This run uses the IHP SG13G2 PDK with a modified .lib file. The gates' delay, capacitance and power values were changed, so the results differ from those of the original IHP SG13G2. The other PDK files (.lef, .gds, wire RC) are unchanged.

File: config.mk
export PLATFORM = ihp-sg13g2
export DESIGN_NAME = fifo_uart_tx
export DESIGN_NICKNAME = d
export VERILOG_FILES = /design/src/rtl/fifo_uart_tx.sv
export SDC_FILE = /design/constraint.sdc
export NUM_CORES = 1
export LEC_CHECK = 0
export ABC_AREA = 1
export BUFFER_PORTS_ARGS = -buffer_cell sg13g2_buf_2
export CAP_MARGIN = 20
export CORE_MARGIN = 22
export CORE_UTILIZATION = 40
export CTS_CLUSTER_DIAMETER = 120
export DETAILED_ROUTE_END_ITERATION = 12
export LIB_FILES = /design/modified/sg13g2_stdcell_typ_1p20V_25C.lib
export SLEW_MARGIN = 20
export SYNTH_ARGS = -nofsm -noshare
export SYNTH_HDL_FRONTEND = slang
export SYNTH_SLANG_ARGS = --single-unit
File: constraint.sdc
create_clock -name CLK -period 1.3 [get_ports CLK]
set_clock_uncertainty 0.15 [all_clocks]
set_input_delay 0.13 -clock CLK [delete_from_list [all_inputs] [get_ports CLK]]
set_output_delay 0.13 -clock CLK [all_outputs]
set_load 0.005 [all_outputs]
File: src/rtl/fifo_uart_tx.sv
// fifo_uart_tx: pops bytes from the streaming FIFO and sends each one as an
// asynchronous serial frame: start bit, 8 data bits LSB first, optional even
// parity bit, one stop bit.
// Optional feature macro: FIFO_UART_TX_PARITY_EN (adds the parity bit state).
module fifo_uart_tx #(
  parameter int unsigned CLKS_PER_BIT = 16,
  parameter int unsigned CNT_W        = 16
) (
  input  logic       CLK,
  input  logic       RST,
  input  logic       ENABLE,
  input  logic       FIFO_EMPTY,
  input  logic [7:0] FIFO_DATA,
  output logic       FIFO_RD_EN,
  output logic       TX,
  output logic       BUSY,
  output logic       TX_DONE
);

  typedef enum logic [2:0] {
    StIdle, StFetch, StLoad, StStart, StData, StParity, StStop
  } state_e;

  localparam logic [CNT_W-1:0] LastCnt = CNT_W'(CLKS_PER_BIT - 1);

  state_e           state_q, state_d;
  logic [CNT_W-1:0] cnt_q, cnt_d;
  logic [2:0]       idx_q, idx_d;
  logic [7:0]       shift_q, shift_d;
  // Remembers whether FETCH really popped, so LOAD never latches stale data.
  logic             popped_q, popped_d;
  logic             wrap;

`ifdef FIFO_UART_TX_PARITY_EN
  logic parity_q, parity_d;
`endif

  assign wrap = (cnt_q == LastCnt);

  // State and datapath registers; async reset abandons any frame in progress.
  always_ff @(posedge CLK or posedge RST) begin
    if (RST) begin
      state_q  <= StIdle;
      cnt_q    <= '0;
      idx_q    <= '0;
      shift_q  <= '0;
      popped_q <= 1'b0;
`ifdef FIFO_UART_TX_PARITY_EN
      parity_q <= 1'b0;
`endif
    end else begin
      state_q  <= state_d;
      cnt_q    <= cnt_d;
      idx_q    <= idx_d;
      shift_q  <= shift_d;
      popped_q <= popped_d;
`ifdef FIFO_UART_TX_PARITY_EN
      parity_q <= parity_d;
`endif
    end
  end

  // Next state, bit timer and outputs decoded from the current state.
  always_comb begin
    state_d    = state_q;
    cnt_d      = '0;
    idx_d      = idx_q;
    shift_d    = shift_q;
    popped_d   = popped_q;
    FIFO_RD_EN = 1'b0;
    TX         = 1'b1;
    BUSY       = 1'b1;
    TX_DONE    = 1'b0;
`ifdef FIFO_UART_TX_PARITY_EN
    parity_d   = parity_q;
`endif
    unique case (state_q)
      StIdle: begin
        BUSY = 1'b0;
        if (ENABLE && !FIFO_EMPTY) state_d = StFetch;
      end
      StFetch: begin
        FIFO_RD_EN = !FIFO_EMPTY;
        popped_d   = !FIFO_EMPTY;
        state_d    = StLoad;
      end
      StLoad: begin
        if (popped_q) begin
          shift_d = FIFO_DATA;
          idx_d   = '0;
`ifdef FIFO_UART_TX_PARITY_EN
          parity_d = ^FIFO_DATA;
`endif
          state_d = StStart;
        end else begin
          state_d = StIdle;
        end
      end
      StStart: begin
        TX    = 1'b0;
        cnt_d = wrap ? '0 : cnt_q + 1'b1;
        if (wrap) state_d = StData;
      end
      StData: begin
        TX    = shift_q[0];
        cnt_d = wrap ? '0 : cnt_q + 1'b1;
        if (wrap) begin
          shift_d = shift_q >> 1;
          if (idx_q == 3'd7) begin
`ifdef FIFO_UART_TX_PARITY_EN
            state_d = StParity;
`else
            state_d = StStop;
`endif
          end else begin
            idx_d = idx_q + 3'd1;
          end
        end
      end
`ifdef FIFO_UART_TX_PARITY_EN
      StParity: begin
        TX    = parity_q;
        cnt_d = wrap ? '0 : cnt_q + 1'b1;
        if (wrap) state_d = StStop;
      end
`endif
      StStop: begin
        cnt_d = wrap ? '0 : cnt_q + 1'b1;
        if (wrap) begin
          TX_DONE = 1'b1;
          state_d = (ENABLE && !FIFO_EMPTY) ? StFetch : StIdle;
        end
      end
      default: state_d = StIdle;
    endcase
  end

endmodule

File: ihp-sg13g2_excerpts/config.mk
# From ihp-sg13g2/config.mk (excerpt)
# The design's config.mk overrides what is set with ?=.
export DONT_USE_CELLS += \
sg13g2_lgcp_1 \
sg13g2_sighold \
sg13g2_slgcp_1 \
sg13g2_dfrbp_2
export IO_PLACER_V ?= Metal2
export IO_PLACER_H ?= Metal3
export CORE_MARGIN ?= 17.5
export PLACE_DENSITY ?= 0.65
export MIN_ROUTING_LAYER    ?= Metal2
export MAX_ROUTING_LAYER    ?= Metal5
File: ihp-sg13g2_excerpts/tech.lef
# From ihp-sg13g2/lef/sg13g2_tech.lef (excerpt)
LAYER Metal2
  TYPE ROUTING ;
  DIRECTION VERTICAL ;
  PITCH 0.48 ;
  WIDTH 0.20 ;
END Metal2
LAYER Metal3
  TYPE ROUTING ;
  DIRECTION HORIZONTAL ;
  PITCH 0.42 ;
  WIDTH 0.20 ;
END Metal3
LAYER Metal4
  TYPE ROUTING ;
  DIRECTION VERTICAL ;
  PITCH 0.48 ;
  WIDTH 0.20 ;
END Metal4
LAYER Metal5
  TYPE ROUTING ;
  DIRECTION HORIZONTAL ;
  PITCH 0.42 ;
  WIDTH 0.20 ;
END Metal5
# From ihp-sg13g2/lef/sg13g2_stdcell.lef (excerpt)
SITE CoreSite
  CLASS CORE ;
  SIZE 0.48 BY 3.78 ;
END CoreSite
File: ihp-sg13g2_excerpts/setRC.tcl
# From ihp-sg13g2/setRC.tcl (excerpt)
# Resistance in kohm and capacitance in pF, per um of wire. Final timing uses extracted values instead.
set_layer_rc -layer Metal2 -resistance 2.53519E-03 -capacitance 1.69121E-04
set_layer_rc -layer Metal3 -resistance 1.54329E-03 -capacitance 1.82832E-04
set_layer_rc -layer Metal4 -resistance 6.31424E-04 -capacitance 1.66454E-04
set_layer_rc -layer Metal5 -resistance 6.84051E-04 -capacitance 8.57431E-05
set_wire_rc -signal -resistance 2.07259E-03 -capacitance 1.73072E-04
set_wire_rc -clock -resistance 2.48603E-03 -capacitance 1.44812E-04
File: ihp-sg13g2_excerpts/modified/cells.lib
/* Modified .lib (not the original IHP SG13G2 values) */
/* An excerpt, not the whole library; the values are the modified ones that the flow read. It holds,
   for a selection of cell families, the type with the most instances after synthesis (run 1). Some
   cells of the worst setup path after synthesis (run 1) are included. Some of that path's arcs have
   their delay table, with only the index points near the path's slews and loads. The other tables
   are samples, cut to their first index points. Other cells, attributes and tables are omitted. */
/* /design/modified/sg13g2_stdcell_typ_1p20V_25C.lib (modified) */
library (sg13g2_stdcell_typ_1p20V_25C) {
  delay_model : table_lookup;
  capacitive_load_unit (1,pf);
  leakage_power_unit : "1pW";
  time_unit : "1ns";
  voltage_unit : "1V";
  input_threshold_pct_fall : 50;
  input_threshold_pct_rise : 50;
  nom_voltage : 1.2;
  output_threshold_pct_fall : 50;
  output_threshold_pct_rise : 50;
  slew_lower_threshold_pct_fall : 20;
  slew_lower_threshold_pct_rise : 20;
  slew_upper_threshold_pct_fall : 80;
  slew_upper_threshold_pct_rise : 80;
  power_lut_template (POWER_7x7ds1) {
    variable_1 : input_transition_time;
    variable_2 : total_output_net_capacitance;
  }
  lu_table_template (TIMING_DELAY_7x7ds1) {
    variable_1 : input_net_transition;
    variable_2 : total_output_net_capacitance;
  }
  power_lut_template (passive_POWER_7x1ds1) {
    variable_1 : input_transition_time;
  }
  cell (sg13g2_a21oi_1) {
    area : 9.072;
    cell_leakage_power : 179.729;
    pin (Y) {
      direction : "output";
      function : "!((A1*A2)+B1)";
      max_capacitance : 0.3;
      timing () {
        related_pin : "A1";
        timing_sense : negative_unate;
        timing_type : combinational;
        cell_rise (TIMING_DELAY_7x7ds1) {
          index_1 ("0.0186, 0.0966");
          index_2 ("0.001, 0.0234");
          values ( \
            "0.0586378, 0.223379", \
            "0.0908097, 0.263952" \
          );
        }
      }
    }
    pin (A1) {
      direction : "input";
      capacitance : 0.00283308;
    }
    pin (A2) {
      direction : "input";
      capacitance : 0.00286652;
    }
    pin (B1) {
      direction : "input";
      capacitance : 0.00270559;
    }
  }
  cell (sg13g2_and3_1) {
    area : 12.7008;
    cell_leakage_power : 175.994;
    pin (X) {
      direction : "output";
      function : "(A*B*C)";
      max_capacitance : 0.3;
      timing () {
        related_pin : "A";
        timing_sense : positive_unate;
        timing_type : combinational;
        cell_rise (TIMING_DELAY_7x7ds1) {
          index_1 ("0.0186, 0.0966");
          index_2 ("0.001, 0.0234");
          values ( \
            "0.0710213, 0.130751", \
            "0.096143, 0.156276" \
          );
        }
      }
    }
    pin (A) {
      direction : "input";
      capacitance : 0.00213;
    }
    pin (B) {
      direction : "input";
      capacitance : 0.0021121;
    }
    pin (C) {
      direction : "input";
      capacitance : 0.00211888;
    }
  }
  cell (sg13g2_buf_1) {
    area : 7.2576;
    cell_leakage_power : 184.229;
    pin (X) {
      direction : "output";
      function : "A";
      max_capacitance : 0.3;
      timing () {
        related_pin : "A";
        timing_sense : positive_unate;
        timing_type : combinational;
        cell_rise (TIMING_DELAY_7x7ds1) {
          index_1 ("0.0186, 0.0966");
          index_2 ("0.001, 0.0234, 0.039");
          values ( \
            "0.0606351, 0.140684, 0.193847", \
            "0.101229, 0.182058, 0.235307" \
          );
        }
      }
    }
    pin (A) {
      direction : "input";
      capacitance : 0.00219549;
    }
  }
  cell (sg13g2_dfrbpq_1) {
    area : 48.9888;
    cell_leakage_power : 658.566;
    pin (Q) {
      direction : "output";
      function : "IQ";
      max_capacitance : 0.3;
      timing () {
        related_pin : "CLK";
        timing_sense : non_unate;
        timing_type : rising_edge;
        cell_rise (TIMING_DELAY_7x7ds1) {
          index_1 ("0.0186, 0.0966");
          index_2 ("0.001, 0.0234");
          values ( \
            "0.157875, 0.223772", \
            "0.195822, 0.262299" \
          );
        }
      }
    }
    pin (CLK) {
      direction : "input";
      capacitance : 0.00235423;
      internal_power () {
        rise_power (passive_POWER_7x1ds1) {
          index_1 ("0.0186, 0.0966, 0.174");
          values ( \
            "0.0112677, 0.0108737, 0.0109006" \
          );
        }
      }
    }
    pin (D) {
      direction : "input";
      capacitance : 0.00120668;
    }
    pin (RESET_B) {
      direction : "input";
      capacitance : 0.00432366;
    }
    ff (IQ,IQN) {
      clear : "RESET_B'";
      clocked_on : "CLK";
      next_state : "D";
    }
  }
  cell (sg13g2_inv_1) {
    area : 5.4432;
    cell_leakage_power : 116.556;
    pin (Y) {
      direction : "output";
      function : "!(A)";
      max_capacitance : 0.3;
      timing () {
        related_pin : "A";
        timing_sense : negative_unate;
        timing_type : combinational;
        cell_rise (TIMING_DELAY_7x7ds1) {
          index_1 ("0.0186, 0.0966, 0.174");
          index_2 ("0.001, 0.0234");
          values ( \
            "0.0265285, 0.109517", \
            "0.0513851, 0.164319", \
            "0.0638025, 0.207729" \
          );
        }
      }
    }
    pin (A) {
      direction : "input";
      capacitance : 0.00243733;
    }
  }
  cell (sg13g2_nand2_1) {
    area : 7.2576;
    cell_leakage_power : 95.8698;
    pin (Y) {
      direction : "output";
      function : "!(A*B)";
      max_capacitance : 0.3;
      internal_power () {
        related_pin : "B";
        rise_power (POWER_7x7ds1) {
          index_1 ("0.0186, 0.0966");
          index_2 ("0.001, 0.0234, 0.039");
          values ( \
            "0.00145779, 0.00156805, 0.00154961", \
            "0.00134379, 0.00146632, 0.0014702" \
          );
        }
      }
    }
    pin (A) {
      direction : "input";
      capacitance : 0.0023376;
    }
    pin (B) {
      direction : "input";
      capacitance : 0.00241228;
    }
  }
  cell (sg13g2_nand3_1) {
    area : 9.072;
    pin (Y) {
      direction : "output";
      function : "!(A*B*C)";
      max_capacitance : 0.3;
      timing () {
        related_pin : "A";
        timing_sense : negative_unate;
        timing_type : combinational;
        cell_fall (TIMING_DELAY_7x7ds1) {
          index_1 ("0.0186, 0.0966");
          index_2 ("0.001, 0.0234");
          values ( \
            "0.0325079, 0.13338", \
            "0.0513712, 0.16064" \
          );
        }
      }
    }
    pin (A) {
      direction : "input";
      capacitance : 0.00233261;
    }
    pin (B) {
      direction : "input";
      capacitance : 0.00243769;
    }
    pin (C) {
      direction : "input";
      capacitance : 0.00241313;
    }
  }
  cell (sg13g2_nand4_1) {
    area : 10.8864;
    pin (Y) {
      direction : "output";
      function : "!(A*B*C*D)";
      max_capacitance : 0.3;
      timing () {
        related_pin : "A";
        timing_sense : negative_unate;
        timing_type : combinational;
        cell_fall (TIMING_DELAY_7x7ds1) {
          index_1 ("0.0186, 0.0966, 0.174");
          index_2 ("0.001, 0.0234");
          values ( \
            "0.0422852, 0.174795", \
            "0.06163, 0.199431", \
            "0.0752602, 0.224031" \
          );
        }
      }
    }
    pin (A) {
      direction : "input";
      capacitance : 0.00232553;
    }
    pin (B) {
      direction : "input";
      capacitance : 0.00243838;
    }
    pin (C) {
      direction : "input";
      capacitance : 0.00245355;
    }
    pin (D) {
      direction : "input";
      capacitance : 0.00242947;
    }
  }
  cell (sg13g2_nor2_1) {
    area : 7.2576;
    cell_leakage_power : 144.287;
    pin (Y) {
      direction : "output";
      function : "!(A+B)";
      max_capacitance : 0.3;
    }
    pin (A) {
      direction : "input";
      capacitance : 0.00234132;
    }
    pin (B) {
      direction : "input";
      capacitance : 0.00224768;
    }
  }
  cell (sg13g2_nor2b_2) {
    area : 12.7008;
    pin (Y) {
      direction : "output";
      function : "!(A+!B_N)";
      max_capacitance : 0.6;
      timing () {
        related_pin : "B_N";
        timing_sense : positive_unate;
        timing_type : combinational;
        cell_rise (TIMING_DELAY_7x7ds1) {
          index_1 ("0.0186, 0.0966");
          index_2 ("0.001, 0.0468");
          values ( \
            "0.0722727, 0.196863", \
            "0.107257, 0.231957" \
          );
        }
      }
    }
    pin (A) {
      direction : "input";
      capacitance : 0.00436717;
    }
    pin (B_N) {
      direction : "input";
      capacitance : 0.00206396;
    }
  }
  cell (sg13g2_o21ai_1) {
    area : 9.072;
    cell_leakage_power : 225.419;
    pin (Y) {
      direction : "output";
      function : "!((A1+A2)*B1)";
      max_capacitance : 0.3;
      timing () {
        related_pin : "A1";
        timing_sense : negative_unate;
        timing_type : combinational;
        cell_rise (TIMING_DELAY_7x7ds1) {
          index_1 ("0.0186, 0.0966, 0.174");
          index_2 ("0.001, 0.0234, 0.039");
          values ( \
            "0.0701836, 0.234808, 0.347533", \
            "0.100116, 0.268834, 0.381856", \
            "0.119578, 0.297953, 0.411389" \
          );
        }
      }
      internal_power () {
        related_pin : "B1";
        rise_power (POWER_7x7ds1) {
          index_1 ("0.0186, 0.0966, 0.174");
          index_2 ("0.001, 0.0234, 0.039");
          values ( \
            "0.00134639, 0.00175468, 0.00174862", \
            "0.00122446, 0.00156704, 0.00159802", \
            "0.00134234, 0.00145203, 0.00156044" \
          );
        }
      }
    }
    pin (A1) {
      direction : "input";
      capacitance : 0.0032704;
    }
    pin (A2) {
      direction : "input";
      capacitance : 0.00324038;
    }
    pin (B1) {
      direction : "input";
      capacitance : 0.00311334;
    }
  }
}
(results with the modified .lib)
Cells and area after synthesis (run 1), for the excerpt's cell types --
Instances and area:
- nand2_1 | number 36, total area 261.3 um^2
- dfrbpq_1 | number 31, total area 1518.7 um^2
- inv_1 | number 29, total area 157.9 um^2
- o21ai_1 | number 19, total area 172.4 um^2
- nor2_1 | number 18, total area 130.6 um^2
- nand4_1 | number 7, total area 76.2 um^2
- nor2b_2 | number 4, total area 50.8 um^2
- a21oi_1 | number 3, total area 27.2 um^2
- nand3_1 | number 3, total area 27.2 um^2
- buf_1 | number 2, total area 14.5 um^2
- and3_1 | number 1, total area 12.7 um^2
- other types (12) | number 34, total area 350.1 um^2
- all cells | number 187, total area 2799.5 um^2

Slew, load and delay along the worst setup path after synthesis (run 1) --
OpenSTA, ideal clock, no wires.
Start of the path: path kind reg2reg, clock arrival at the launching flip-flop 0.0000 ns
Arcs:
- dfrbpq_1 | pins CLK to Q, edges rise to rise, input transition 0.0000 ns, fanout 4, load 0.0094 pF, cell delay 0.1734 ns, output arrival 0.1734 ns
- nand3_1 | pins A to Y, edges rise to fall, input transition 0.0498 ns, fanout 3, load 0.0080 pF, cell delay 0.0728 ns, output arrival 0.2462 ns
- nor2b_2 | pins A to Y, edges fall to rise, input transition 0.0695 ns, fanout 5, load 0.0118 pF, cell delay 0.0724 ns, output arrival 0.3186 ns
- nand4_1 | pins A to Y, edges rise to fall, input transition 0.0684 ns, fanout 3, load 0.0108 pF, cell delay 0.1138 ns, output arrival 0.4324 ns
- nor2_2 | pins B to Y, edges fall to rise, input transition 0.1160 ns, fanout 3, load 0.0070 pF, cell delay 0.0710 ns, output arrival 0.5034 ns
- nand4_1 | pins A to Y, edges rise to fall, input transition 0.0583 ns, fanout 2, load 0.0066 pF, cell delay 0.0862 ns, output arrival 0.5896 ns
- nor2b_2 | pins A to Y, edges fall to rise, input transition 0.0845 ns, fanout 3, load 0.0070 pF, cell delay 0.0621 ns, output arrival 0.6517 ns
- nand4_1 | pins A to Y, edges rise to fall, input transition 0.0538 ns, fanout 2, load 0.0046 pF, cell delay 0.0727 ns, output arrival 0.7245 ns
- nand2_1 | pins A to Y, edges fall to rise, input transition 0.0688 ns, fanout 1, load 0.0021 pF, cell delay 0.0296 ns, output arrival 0.7541 ns
- nor2b_2 | pins B_N to Y, edges rise to rise, input transition 0.0219 ns, fanout 1, load 0.0012 pF, cell delay 0.0743 ns, output arrival 0.8284 ns
At the end point: data arrival time 0.8284 ns, required time 1.0320 ns, path slack 0.2036 ns

(results with the modified .lib)
==> parameters.txt, run 1 <==
Parameter                              Value

Run status
  Result of the run ... finished clean

Die
  Core ar. ... 0.00663 sq mm
  Standard-cell rows ... 21
  I/O pins ... 16
  Die Span X ... 128 um
  Die Y-Extent ... 128 um
  Starting Density ... 42.2%
  Tapcell count ... 0
  Die Outline Area ... 0.0163 sq mm

Power and ir drop
  Maximum VDD drop ... 12.9 mV
  Sw Pwr ... 0.620 mW
  Overall power after layout ... 2.71 mW
  Proportion of total power due to net switching ... 22.8%
  Share of total power in sequential cells ... 62.5%
  Comb pwr share ... 22.6%
  Leak pwr ... 386 nW
  Total power density per cell area ... 774 mW/mm^2
  Internal portion of total power ... 2.09 mW
  Clk pwr share ... 14.9%

Route
  Number of detailed-routing iterations run before antenna repair ... 4
  Avg WL per Cell ... 18.4 um
  Starting DRC count in detailed routing ... 63
  DRC violation count after routing ... 0
  Final ANT Viol Nets ... 0
  Routed WL ... 4440 um
  Vias per std cell ... 5.45
  Vias ... 1318

Placement
  Instance area at placement ... 0.00304 sq mm
  Final Wtd Congestion ... 0.483
  Post-Place Worst Slack ... 0.0382 ns
  Port Buffers ... 15
  Number of instances in the placed design ... 214
  Post-detail-place hpwl ... 3200 um

Clock tree
  Deepest clock path buffer count ... 2
  CTS clock-pin slew for the worst setup and hold paths ... 0.05 ns
  Worst-skew pair later-pin latency ... 0.27 ns
  Clock net sink count ... 31
  Clock tree from TritonCTS ... built
  CTS HTree Levels ... 3
  Total CTS buffers ... 9
  Root buffer cell ... sg13g2_buf_4

Cells and area
  Final non-filler cell total ... 242
  Cell area after layout ... 0.00351 sq mm
  Syn-to-layout area delta ... 25.2%
  Area taken by flip-flops and latches ... 0.00153 sq mm
  Post-layout utilization of the core ... 52.9%
  Fraction of layout cells with a size suffix above 1 ... 23.6%
  Net count of the finished layout ... 255
  Multi-input gate area in the final layout ... 0.00115 sq mm
  Fillers ... 385
  Inserted Diodes ... 0

Synth
  Cell area after synthesis ... 0.00280 sq mm
  Library cells used by synthesis ... 23
  Avg Inst Size Synth ... 15.0 sq um
  Proportion of synthesized area in mux cells ... 0%
  Dominant cell type by area after synthesis ... sg13g2_dfrbpq_1
  Mapped Nets ... 199
  Sequential cell area fraction in the yosys report ... 54.2%
  XOR/XNOR Fraction of Synth Area ... 0%
  Area share of the largest cell type after synthesis ... 54.2%
  Total of flip-flops plus latches after synthesis ... 31
  Yosys Warn Count ... 1
  Ranking of synthesized cells by area ... sg13g2_dfrbpq_1 54%, sg13g2_nand2_1 9.3%, sg13g2_o21ai_1 6.2%
  Compound-Gate Fraction of Synth Area ... 8.36%
  Gate count of the mapped netlist ... 187
  Combinational family with the most area after synthesis ... simple AND/OR/NAND/NOR gates
  Share of synthesized cell area in and, or, nand and nor gates ... 30.4%

STA
  Setup violators final ... 0
  Slew at the pin closest to its max-slew limit ... 0.240 ns
  Relative slew slack ... 90.4%
  Worst-case setup margin in the final layout ... 0.00789 ns
  Final Critical Period ... 1.29 ns
  Fin. max-slew vios ... 0
  Final hold vios ... 0
  Max Freq ... 0.774 GHz
  Hold slack ... 0.0356 ns
  RSZ-0062 raised after global routing ... true
  Share of the clock period used by the worst path ... 99.4%
  Final sum of negative setup slack ... 0 ns
  Max-fanout violation count ... 0

Global route
  Pin count of the biggest net entering global routing ... 9
  Layer carrying the most global-route usage ... Metal2
  Wire length of the first global-routing pass ... 7240 um
  Overall fraction of global-route tracks in use ... 4.13%
  Via count of the first global-routing pass ... 1380
  GR Util Metal4 ... 0%
  Metal3 layer usage reported by global route ... 7.15%
  Metal2 Use GR ... 9.64%
  Antenna violations before repair ... 0
  Overflow left after global routing ... 0

Worst setup path
  Data required time of the worst path ... 1.02 ns
  Critical Path Fanout Max ... 4
  Reg-to-reg setup timing slack ... 0.07 ns
  Worst reg2reg endpoint ... cnt_q[15]$_DFF_PP0_
  Crit end category ... output port
  Launching element type of the critical path ... register
  Launching instance or port of the critical path ... cnt_q[8]$_DFF_PP0_
  Critical setup path kind ... reg -> out
  Reg2Reg Launch Point ... cnt_q[0]$_DFF_PP0_
  Worst endpoint data arrival time ... 1.01 ns
  Critical path destination ... TX_DONE
  FF-to-FF path depth ... 9

Min path
  Path type of the worst min-delay path ... in -> reg

Job
  Number of violations of the max-capacitance limit ... 0
-- metal layers --
layer   wire, um  vias to the layer above
Metal1         -                      743
Metal4        49                        0
Metal3      2070                       13
Metal2      2330                      562
Metal5         0                        -
-- flip-flops by register name, indices dropped and copies added (netlist names) --
register / count
cnt_q: 16
idx_q: 3
popped_q: 1
shift_q: 8
state_q: 3
-- layout make-up --
type                       instances  share of cell area (%)
sequential                        31                    43.6
multi-input combinational        124                    32.7
timing repair buffer              48                    15.0
inverter                          29                    4.87
clock buffer                       9                    3.73
clock inverter                     1                   0.155
-- worst max-delay path, cell delays in order (launching register included) --
cell             delay (ns)
sg13g2_dfrbpq_2        0.20
sg13g2_nor4_2          0.13
sg13g2_nand4_1         0.14
sg13g2_buf_1           0.13
sg13g2_nor2b_1         0.05
sg13g2_buf_2           0.10
-- placed cells by master (no fill, tap or decap), drive strengths merged --
master and count:
nor4 3, a21o 1, nand2 37, dfrbpq 31, o21ai 19, nor3 15, a22oi 2, dlygate4sd3 9
a21oi 3, nand2b 4, nor2 19, nor2b 8, nand4 7, inv 30, nand3b 1, nand3 3
buf 48, and3 1, and2 1
-- what timing repair did --
| action | 4_1_cts | 5_1_grt |
|---|---|---|
| pin swaps | 1 | 5 |
| gates resized for setup | 11 | 13 |
| endpoints found under the hold margin | 9 | 0 |
| hold buffers | 9 | 0 |
| gates cloned | 0 | 0 |
| setup buffers | 5 | 4 |
| setup endpoints to repair | 2 | 12 |
-- power by group through the flow --
| stage | Sequential (mW) | Clock (mW) | Combinational [mW] |
|---|---|---|---|
| final | 1.69 | 0.405 | 0.614 |
| after global routing | 1.70 | 0.465 | 0.705 |
| after CTS | 1.69 | 0.422 | 0.562 |
| after detailed placement | 1.70 | 0 | 0.536 |
| after global placement | 1.70 | 0 | 0.534 |
| after floorplan | 1.69 | 0 | 0.377 |
-- Yosys cell counts, drive strengths merged --
cell,number
a21o,1
a21oi,3
a22oi,2
and2,1
and3,1
buf,3
dfrbpq,31
inv,29
nand2,37
nand2b,4
nand3,3
nand3b,1
nand4,7
nor2,19
nor2b,8
nor3,15
nor4,3
o21ai,19
-- logic make-up (layout without fill, tap and decap cells) --
logic type | after synthesis | in the layout
buffers and inverters | 32 | 87
AND/OR/NAND/NOR | 99 | 99
flip-flops | 31 | 31
AO/OA/AOI/OAI | 25 | 25
-- worst min path at each step --
stage | start | end | slack, ns | cells past startpoint
2_1_floorplan | cnt_q[0]$_DFF_PP0_ | cnt_q[0]$_DFF_PP0_ | 0.1 | 1
3_3_place_gp | cnt_q[0]$_DFF_PP0_ | cnt_q[0]$_DFF_PP0_ | 0.11 | 1
3_5_place_dp | cnt_q[0]$_DFF_PP0_ | cnt_q[0]$_DFF_PP0_ | 0.11 | 1
4_1_cts | ENABLE | state_q[0]$_DFFE_PP0P_ | 0.02 | 5
5_1_grt | ENABLE | state_q[0]$_DFFE_PP0P_ | 0.02 | 5
6_report | ENABLE | state_q[0]$_DFFE_PP0P_ | 0.04 | 5
(Power assumes the default switching activity.)
==> run 2, diff against run 1 <==
- CELL_PAD_IN_SITES_DETAIL_PLACEMENT: not set -> 0
- CELL_PAD_IN_SITES_GLOBAL_PLACEMENT: not set -> 1
- CTS_BUF_LIST: not set -> sg13g2_buf_2 sg13g2_buf_4 sg13g2_buf_8
- PLACE_DENSITY_LB_ADDON: not set -> 0.1
- clock period: 1.3 -> 1.25 ns (I/O delays scaled with it)
(results with the modified .lib)
==> parameters.txt, run 2 (synthesis gave the netlist of run 1 again) <==
Parameter                              Value

Die
  Starting Density ... 42.2%
  I/O pins ... 16
  Core ar. ... 0.00663 sq mm
  Standard-cell rows ... 21
  Tapcell count ... 0
  Die Span X ... 128 um
  Die Y-Extent ... 128 um
  Die Outline Area ... 0.0163 sq mm

Worst setup path
  Crit end category ... output port
  Category of cells accounting for the largest share of critical-path delay ... buffers and inverters
  Crit path cell chain ... inv_2, nor3_2, buf_1, nor2b_1, buf_2
  Buffers and inverters on the worst path ... 3
  Data required time of the worst path ... 0.98 ns
  Max stage delay cell, worst path ... sg13g2_dfrbpq_1
  Worst reg2reg endpoint ... shift_q[6]$_DFFE_PP0P_
  Launching element type of the critical path ... register
  Critical setup path kind ... reg -> out
  Critical path destination ... TX_DONE
  Reg-to-reg setup timing slack ... 0.03 ns
  Launching instance or port of the critical path ... state_q[1]$_DFFE_PP0P_
  Stage delay of the slowest cell on the critical path ... 0.21 ns
  Worst endpoint data arrival time ... 0.95 ns
  Path length in cells of the critical path ... 5
  Reg2Reg Launch Point ... cnt_q[1]$_DFF_PP0_
  Critical Path Fanout Max ... 4
  FF-to-FF path depth ... 8

Power and ir drop
  Total power density per cell area ... 801 mW/mm^2
  Maximum VDD drop ... 4.51 mV
  Leak pwr ... 382 nW

Min path
  Cell depth of the worst hold path ... 5
  Path type of the worst min-delay path ... in -> reg

Cells and area
  Post-layout utilization of the core ... 54.4%
  Fraction of layout cells with a size suffix above 1 ... 27.3%
  Commonest cells after routing, fill and taps aside ... 27 x sg13g2_nand2_1, 25 x sg13g2_dfrbpq_1, 24 x sg13g2_inv_1
  Largest register FFs ... 16
  Register containing the most flip-flops in the final layout ... cnt_q
  Inserted Diodes ... 0
  Syn-to-layout area delta ... 28.8%
  Net count of the finished layout ... 258
  Leading cell type in the layout, fill and taps excluded ... sg13g2_nand2_1
  Fillers ... 370
  Cell area after layout ... 0.00361 sq mm
  Biggest regs ... cnt_q (16), shift_q (8)

Run status
  Result of the run ... finished clean

Clock tree
  Root buffer cell ... sg13g2_buf_4
  Clock tree from TritonCTS ... built
  Clock net sink count ... 31
  CTS clock-pin slew for the worst setup and hold paths ... 0.05 ns
  Worst-skew pair later-pin latency ... 0.27 ns
  Deepest clock path buffer count ... 2
  Total CTS buffers ... 9
  CTS HTree Levels ... 3

STA
  Fin. max-slew vios ... 0
  Hold slack ... 0.0144 ns
  Max-fanout violation count ... 0
  Worst-case setup margin in the final layout ... 0.0227 ns
  Share of the clock period used by the worst path ... 98.2%
  Setup violators final ... 0
  Final Critical Period ... 1.23 ns
  Final sum of negative setup slack ... 0 ns
  Final hold vios ... 0
  Max Freq ... 0.815 GHz
  RSZ-0062 raised after global routing ... true
  Relative slew slack ... 87.9%
  Slew at the pin closest to its max-slew limit ... 0.303 ns

Placement
  Post-Place Worst Slack ... 0.0325 ns
  Final Wtd Congestion ... 0.503
  Port Buffers ... 15
  Instance area at placement ... 0.00310 sq mm
  Post-detail-place hpwl ... 3420 um

Global route
  Via count of the first global-routing pass ... 1435
  Pin count of the biggest net entering global routing ... 9
  Antenna violations before repair ... 0
  Overall fraction of global-route tracks in use ... 4.20%
  Wire length of the first global-routing pass ... 7540 um
  Overflow left after global routing ... 0

Route
  Vias per std cell ... 5.52
  Number of detailed-routing iterations run before antenna repair ... 4
  Avg WL per Cell ... 19.0 um
  Routed WL ... 4640 um
  Final ANT Viol Nets ... 0
  Starting DRC count in detailed routing ... 54
  Vias ... 1353
  DRC violation count after routing ... 0

Job
  Number of violations of the max-capacitance limit ... 0
[run 2: routing by layer]
layer | global-route usage (%) | vias to the layer above | wire, um
Metal5 | 0 | - | 0
Metal4 | 0 | 0 | 56
Metal3 | 7.48 | 10 | 2270
Metal2 | 9.55 | 597 | 2310
Metal1 | - | 746 | -
[run 2: worst min-delay path: stages]
cell	delay [ns]
sg13g2_buf_2	0.07
sg13g2_nand3_1	0.03
sg13g2_nand2_1	0.03
sg13g2_nor2_1	0.05
sg13g2_a22oi_1	0.08
[run 2: report_power, final]
part / switching, mW / internal, mW
combinational: 0.406 / 0.302
sequential: 0.0605 / 1.70
clock: 0.207 / 0.215
[run 2: layout make-up]
type / count / area, sq um / share of cell area (%)
clock buffers: 9 / 131 / 3.62
clock inverters: 1 / 5.44 / 0.151
inverters: 29 / 180 / 4.98
multi-input cells: 124 / 1180 / 32.6
flip-flops and latches: 31 / 1530 / 42.4
repair buffers: 51 / 586 / 16.2
[run 2: worst min path at each step]
| stage | endpoint | start | slack, ns |
|---|---|---|---|
| after floorplan | shift_q[7]$_DFFE_PP0P_ | FIFO_DATA[7] | 0.09 |
| after global placement | shift_q[6]$_DFFE_PP0P_ | shift_q[6]$_DFFE_PP0P_ | 0.11 |
| after detailed placement | shift_q[7]$_DFFE_PP0P_ | shift_q[7]$_DFFE_PP0P_ | 0.12 |
| after CTS | state_q[0]$_DFFE_PP0P_ | ENABLE | 0.002 |
| after global routing | state_q[0]$_DFFE_PP0P_ | ENABLE | 0.007 |
| final | state_q[0]$_DFFE_PP0P_ | ENABLE | 0.01 |
[run 2: timing repair]
item,4_1_cts,5_1_grt
pin swaps,2,3
gates resized for setup,6,29
endpoints found under the hold margin,9,0
setup buffers,1,7
setup endpoints to repair,2,21
hold buffers,9,0
[run 2: through the flow]
stage	power, mW	cells
detailed placement	2.36	218
finish	2.89	245
CTS	2.81	238
global placement	2.34	218
global route	3.06	245
floorplan	2.15	187
==> run 3, diff against run 2 <==
- ABC_AREA: 1 -> not set
- RECOVER_POWER: not set -> 25
(results with the modified .lib)
==> parameters.txt, run 3 <==
Parameter                              Value

Power and ir drop
  Maximum VDD drop ... 8.92 mV
  Total power density per cell area ... 717 mW/mm^2
  Leak pwr ... 425 nW

Worst setup path
  Max stage delay cell, worst path ... sg13g2_dfrbpq_2
  Worst reg2reg endpoint ... shift_q[0]$_DFFE_PP0P_
  Buffers and inverters on the worst path ... 2
  Crit end category ... output port
  Critical path destination ... TX_DONE
  Worst endpoint data arrival time ... 1.05 ns
  Reg-to-reg setup timing slack ... -0.03 ns
  Crit path cell chain ... nor4_2, and4_2, buf_8, and2_1, buf_2
  Data required time of the worst path ... 0.98 ns
  Critical setup path kind ... reg -> out
  Path length in cells of the critical path ... 5
  FF-to-FF path depth ... 5
  Stage delay of the slowest cell on the critical path ... 0.19 ns
  Category of cells accounting for the largest share of critical-path delay ... simple AND/OR/NAND/NOR gates
  Reg2Reg Launch Point ... cnt_q[11]$_DFF_PP0_
  Critical Path Fanout Max ... 2
  Launching instance or port of the critical path ... cnt_q[11]$_DFF_PP0_
  Launching element type of the critical path ... register

Cells and area
  Largest register FFs ... 16
  Cell area after layout ... 0.00365 sq mm
  Syn-to-layout area delta ... 24.2%
  Net count of the finished layout ... 243
  Leading cell type in the layout, fill and taps excluded ... sg13g2_nor2_1
  Commonest cells after routing, fill and taps aside ... 24 x sg13g2_nor2_1, 20 x sg13g2_dfrbpq_1, 20 x sg13g2_buf_1
  Inserted Diodes ... 0
  Register containing the most flip-flops in the final layout ... cnt_q
  Fraction of layout cells with a size suffix above 1 ... 25.7%
  Biggest regs ... cnt_q (16), shift_q (8)
  Final non-filler cell total ... 230

Clock tree
  CTS clock-pin slew for the worst setup and hold paths ... 0.05 ns
  CTS HTree Levels ... 3
  Worst-skew pair later-pin latency ... 0.28 ns
  Deepest clock path buffer count ... 2
  Root buffer cell ... sg13g2_buf_4
  Clock net sink count ... 31
  Total CTS buffers ... 9
  Clock tree from TritonCTS ... built

Global route
  Overflow left after global routing ... 0
  Overall fraction of global-route tracks in use ... 4.64%
  Pin count of the biggest net entering global routing ... 9
  Via count of the first global-routing pass ... 1431
  Wire length of the first global-routing pass ... 8780 um
  Antenna violations before repair ... 0

STA
  Hold slack ... 0.0911 ns
  Final hold vios ... 0
  Max Freq ... 0.755 GHz
  Setup violators final ... 5
  Share of the clock period used by the worst path ... 106%
  Final sum of negative setup slack ... -0.143 ns
  Final Critical Period ... 1.33 ns
  Worst-case setup margin in the final layout ... -0.0752 ns
  RSZ-0062 raised after global routing ... true
  Max-fanout violation count ... 0
  Fin. max-slew vios ... 0
  Relative slew slack ... 90.2%
  Slew at the pin closest to its max-slew limit ... 0.247 ns

Synth
  Avg Inst Size Synth ... 17.0 sq um
  Dominant cell type by area after synthesis ... sg13g2_dfrbpq_1
  Gate count of the mapped netlist ... 173
  Yosys Warn Count ... 1
  Ranking of synthesized cells by area ... sg13g2_dfrbpq_1 52%, sg13g2_nor2_1 6.4%, sg13g2_xnor2_1 5.4%
  List of most frequent post-synthesis cells ... 31 x sg13g2_dfrbpq_1, 26 x sg13g2_nor2_1, 14 x sg13g2_inv_1, 11 x sg13g2_nand2_1, 11 x sg13g2_xnor2_1
  Area share of the largest cell type after synthesis ... 51.6%
  Sequential cell area fraction in the yosys report ... 51.6%
  Library cells used by synthesis ... 29
  Most instantiated library cell after synthesis ... sg13g2_dfrbpq_1
  Post-synth top flop ... sg13g2_dfrbpq_1
  Cell area after synthesis ... 0.00294 sq mm
  Mapped Nets ... 185
  Total of flip-flops plus latches after synthesis ... 31

Die
  Die Outline Area ... 0.0168 sq mm
  Starting Density ... 41.4%
  I/O pins ... 16
  Tapcell count ... 0
  Die Y-Extent ... 130 um
  Core ar. ... 0.00711 sq mm
  Standard-cell rows ... 22
  Die Span X ... 130 um

Route
  Final ANT Viol Nets ... 0
  Starting DRC count in detailed routing ... 52
  Number of detailed-routing iterations run before antenna repair ... 4
  DRC violation count after routing ... 0
  Avg WL per Cell ... 23.0 um
  Vias ... 1352
  Routed WL ... 5280 um
  Vias per std cell ... 5.88

Job
  Number of violations of the max-capacitance limit ... 0

Placement
  Post-detail-place hpwl ... 3710 um
  Port Buffers ... 15
  Instance area at placement ... 0.00315 sq mm
  Number of instances in the placed design ... 199
  Final Wtd Congestion ... 0.484

Min path
  Cell depth of the worst hold path ... 5
  Path type of the worst min-delay path ... in -> reg

Run status
  Result of the run ... finished, violations left
  Violated checks ... negative setup slack
run 3: stage by stage:
stage | total power, mW | setup slack [ns] | util (%)
final | 2.62 | -0.0752 | 51.4
after global routing | 2.75 | -0.141 | 51.4
after CTS | 2.62 | -0.0745 | 49.6
after detailed placement | 2.16 | 0.00238 | 44.3
after global placement | 2.15 | 0.0599 | 44.3
after floorplan | 1.99 | 0.0545 | -
run 3: how the worst min path moves through the flow:
stage / from / endpoint / slack (ns)
after global placement: popped_q$_DFFE_PP0P_ / popped_q$_DFFE_PP0P_ / 0.12
after floorplan: FIFO_DATA[7] / shift_q[7]$_DFFE_PP0P_ / 0.06
after global routing: ENABLE / state_q[0]$_DFFE_PP0P_ / 0.11
after CTS: ENABLE / state_q[0]$_DFFE_PP0P_ / 0.08
after detailed placement: popped_q$_DFFE_PP0P_ / popped_q$_DFFE_PP0P_ / 0.13
final: ENABLE / state_q[0]$_DFFE_PP0P_ / 0.09
run 3: report_power, final:
group	internal, mW	total [mW]	switching [mW]
clock	0.215	0.436	0.221
combinational	0.208	0.484	0.276
sequential	1.64	1.70	0.0557
run 3: area by class of cell:
class / count / area [sq um]
fill: 411 / 3450
sequential: 31 / 1540
multi-input combinational: 121 / 1320
timing repair buffer: 54 / 588
clock buffer: 9 / 131
inverter: 14 / 76.2
clock inverter: 1 / 5.44
run 3: repair_timing:
item	in CTS	in global routing
hold buffers	9	0
gates resized for setup	14	14
endpoints found under the setup margin	6	16
setup buffers	8	5
pin swaps	4	6
hold endpoints to repair	9	0
run 3: per-layer routing:
metal	routed length, um	vias to the layer above	global-route usage [%]
Metal5	0	-	0
Metal4	53	0	0
Metal3	2050	11	6.36
Metal2	3180	610	13.0
Metal1	-	731	-
run 3: kinds of logic after synthesis:
| kind of cell | count (synthesis) | share of synthesized area, % |
|---|---|---|
| AOI/OAI and AO/OA | 17 | 7.09 |
| buffers and inverters | 21 | 5.49 |
| DFF | 31 | 51.6 |
| xor gates and xnor gates | 16 | 7.90 |
| and+or+nand+nor | 86 | 26.6 |
| muxes | 2 | 1.30 |
run 3: worst reg2reg max path, stage by stage, from the launching register on:
cell             delay (ns)
sg13g2_dfrbpq_2        0.19
sg13g2_nor4_2          0.15
sg13g2_and4_2          0.19
sg13g2_buf_8           0.10
sg13g2_a21oi_2         0.14
sg13g2_a221oi_1        0.22
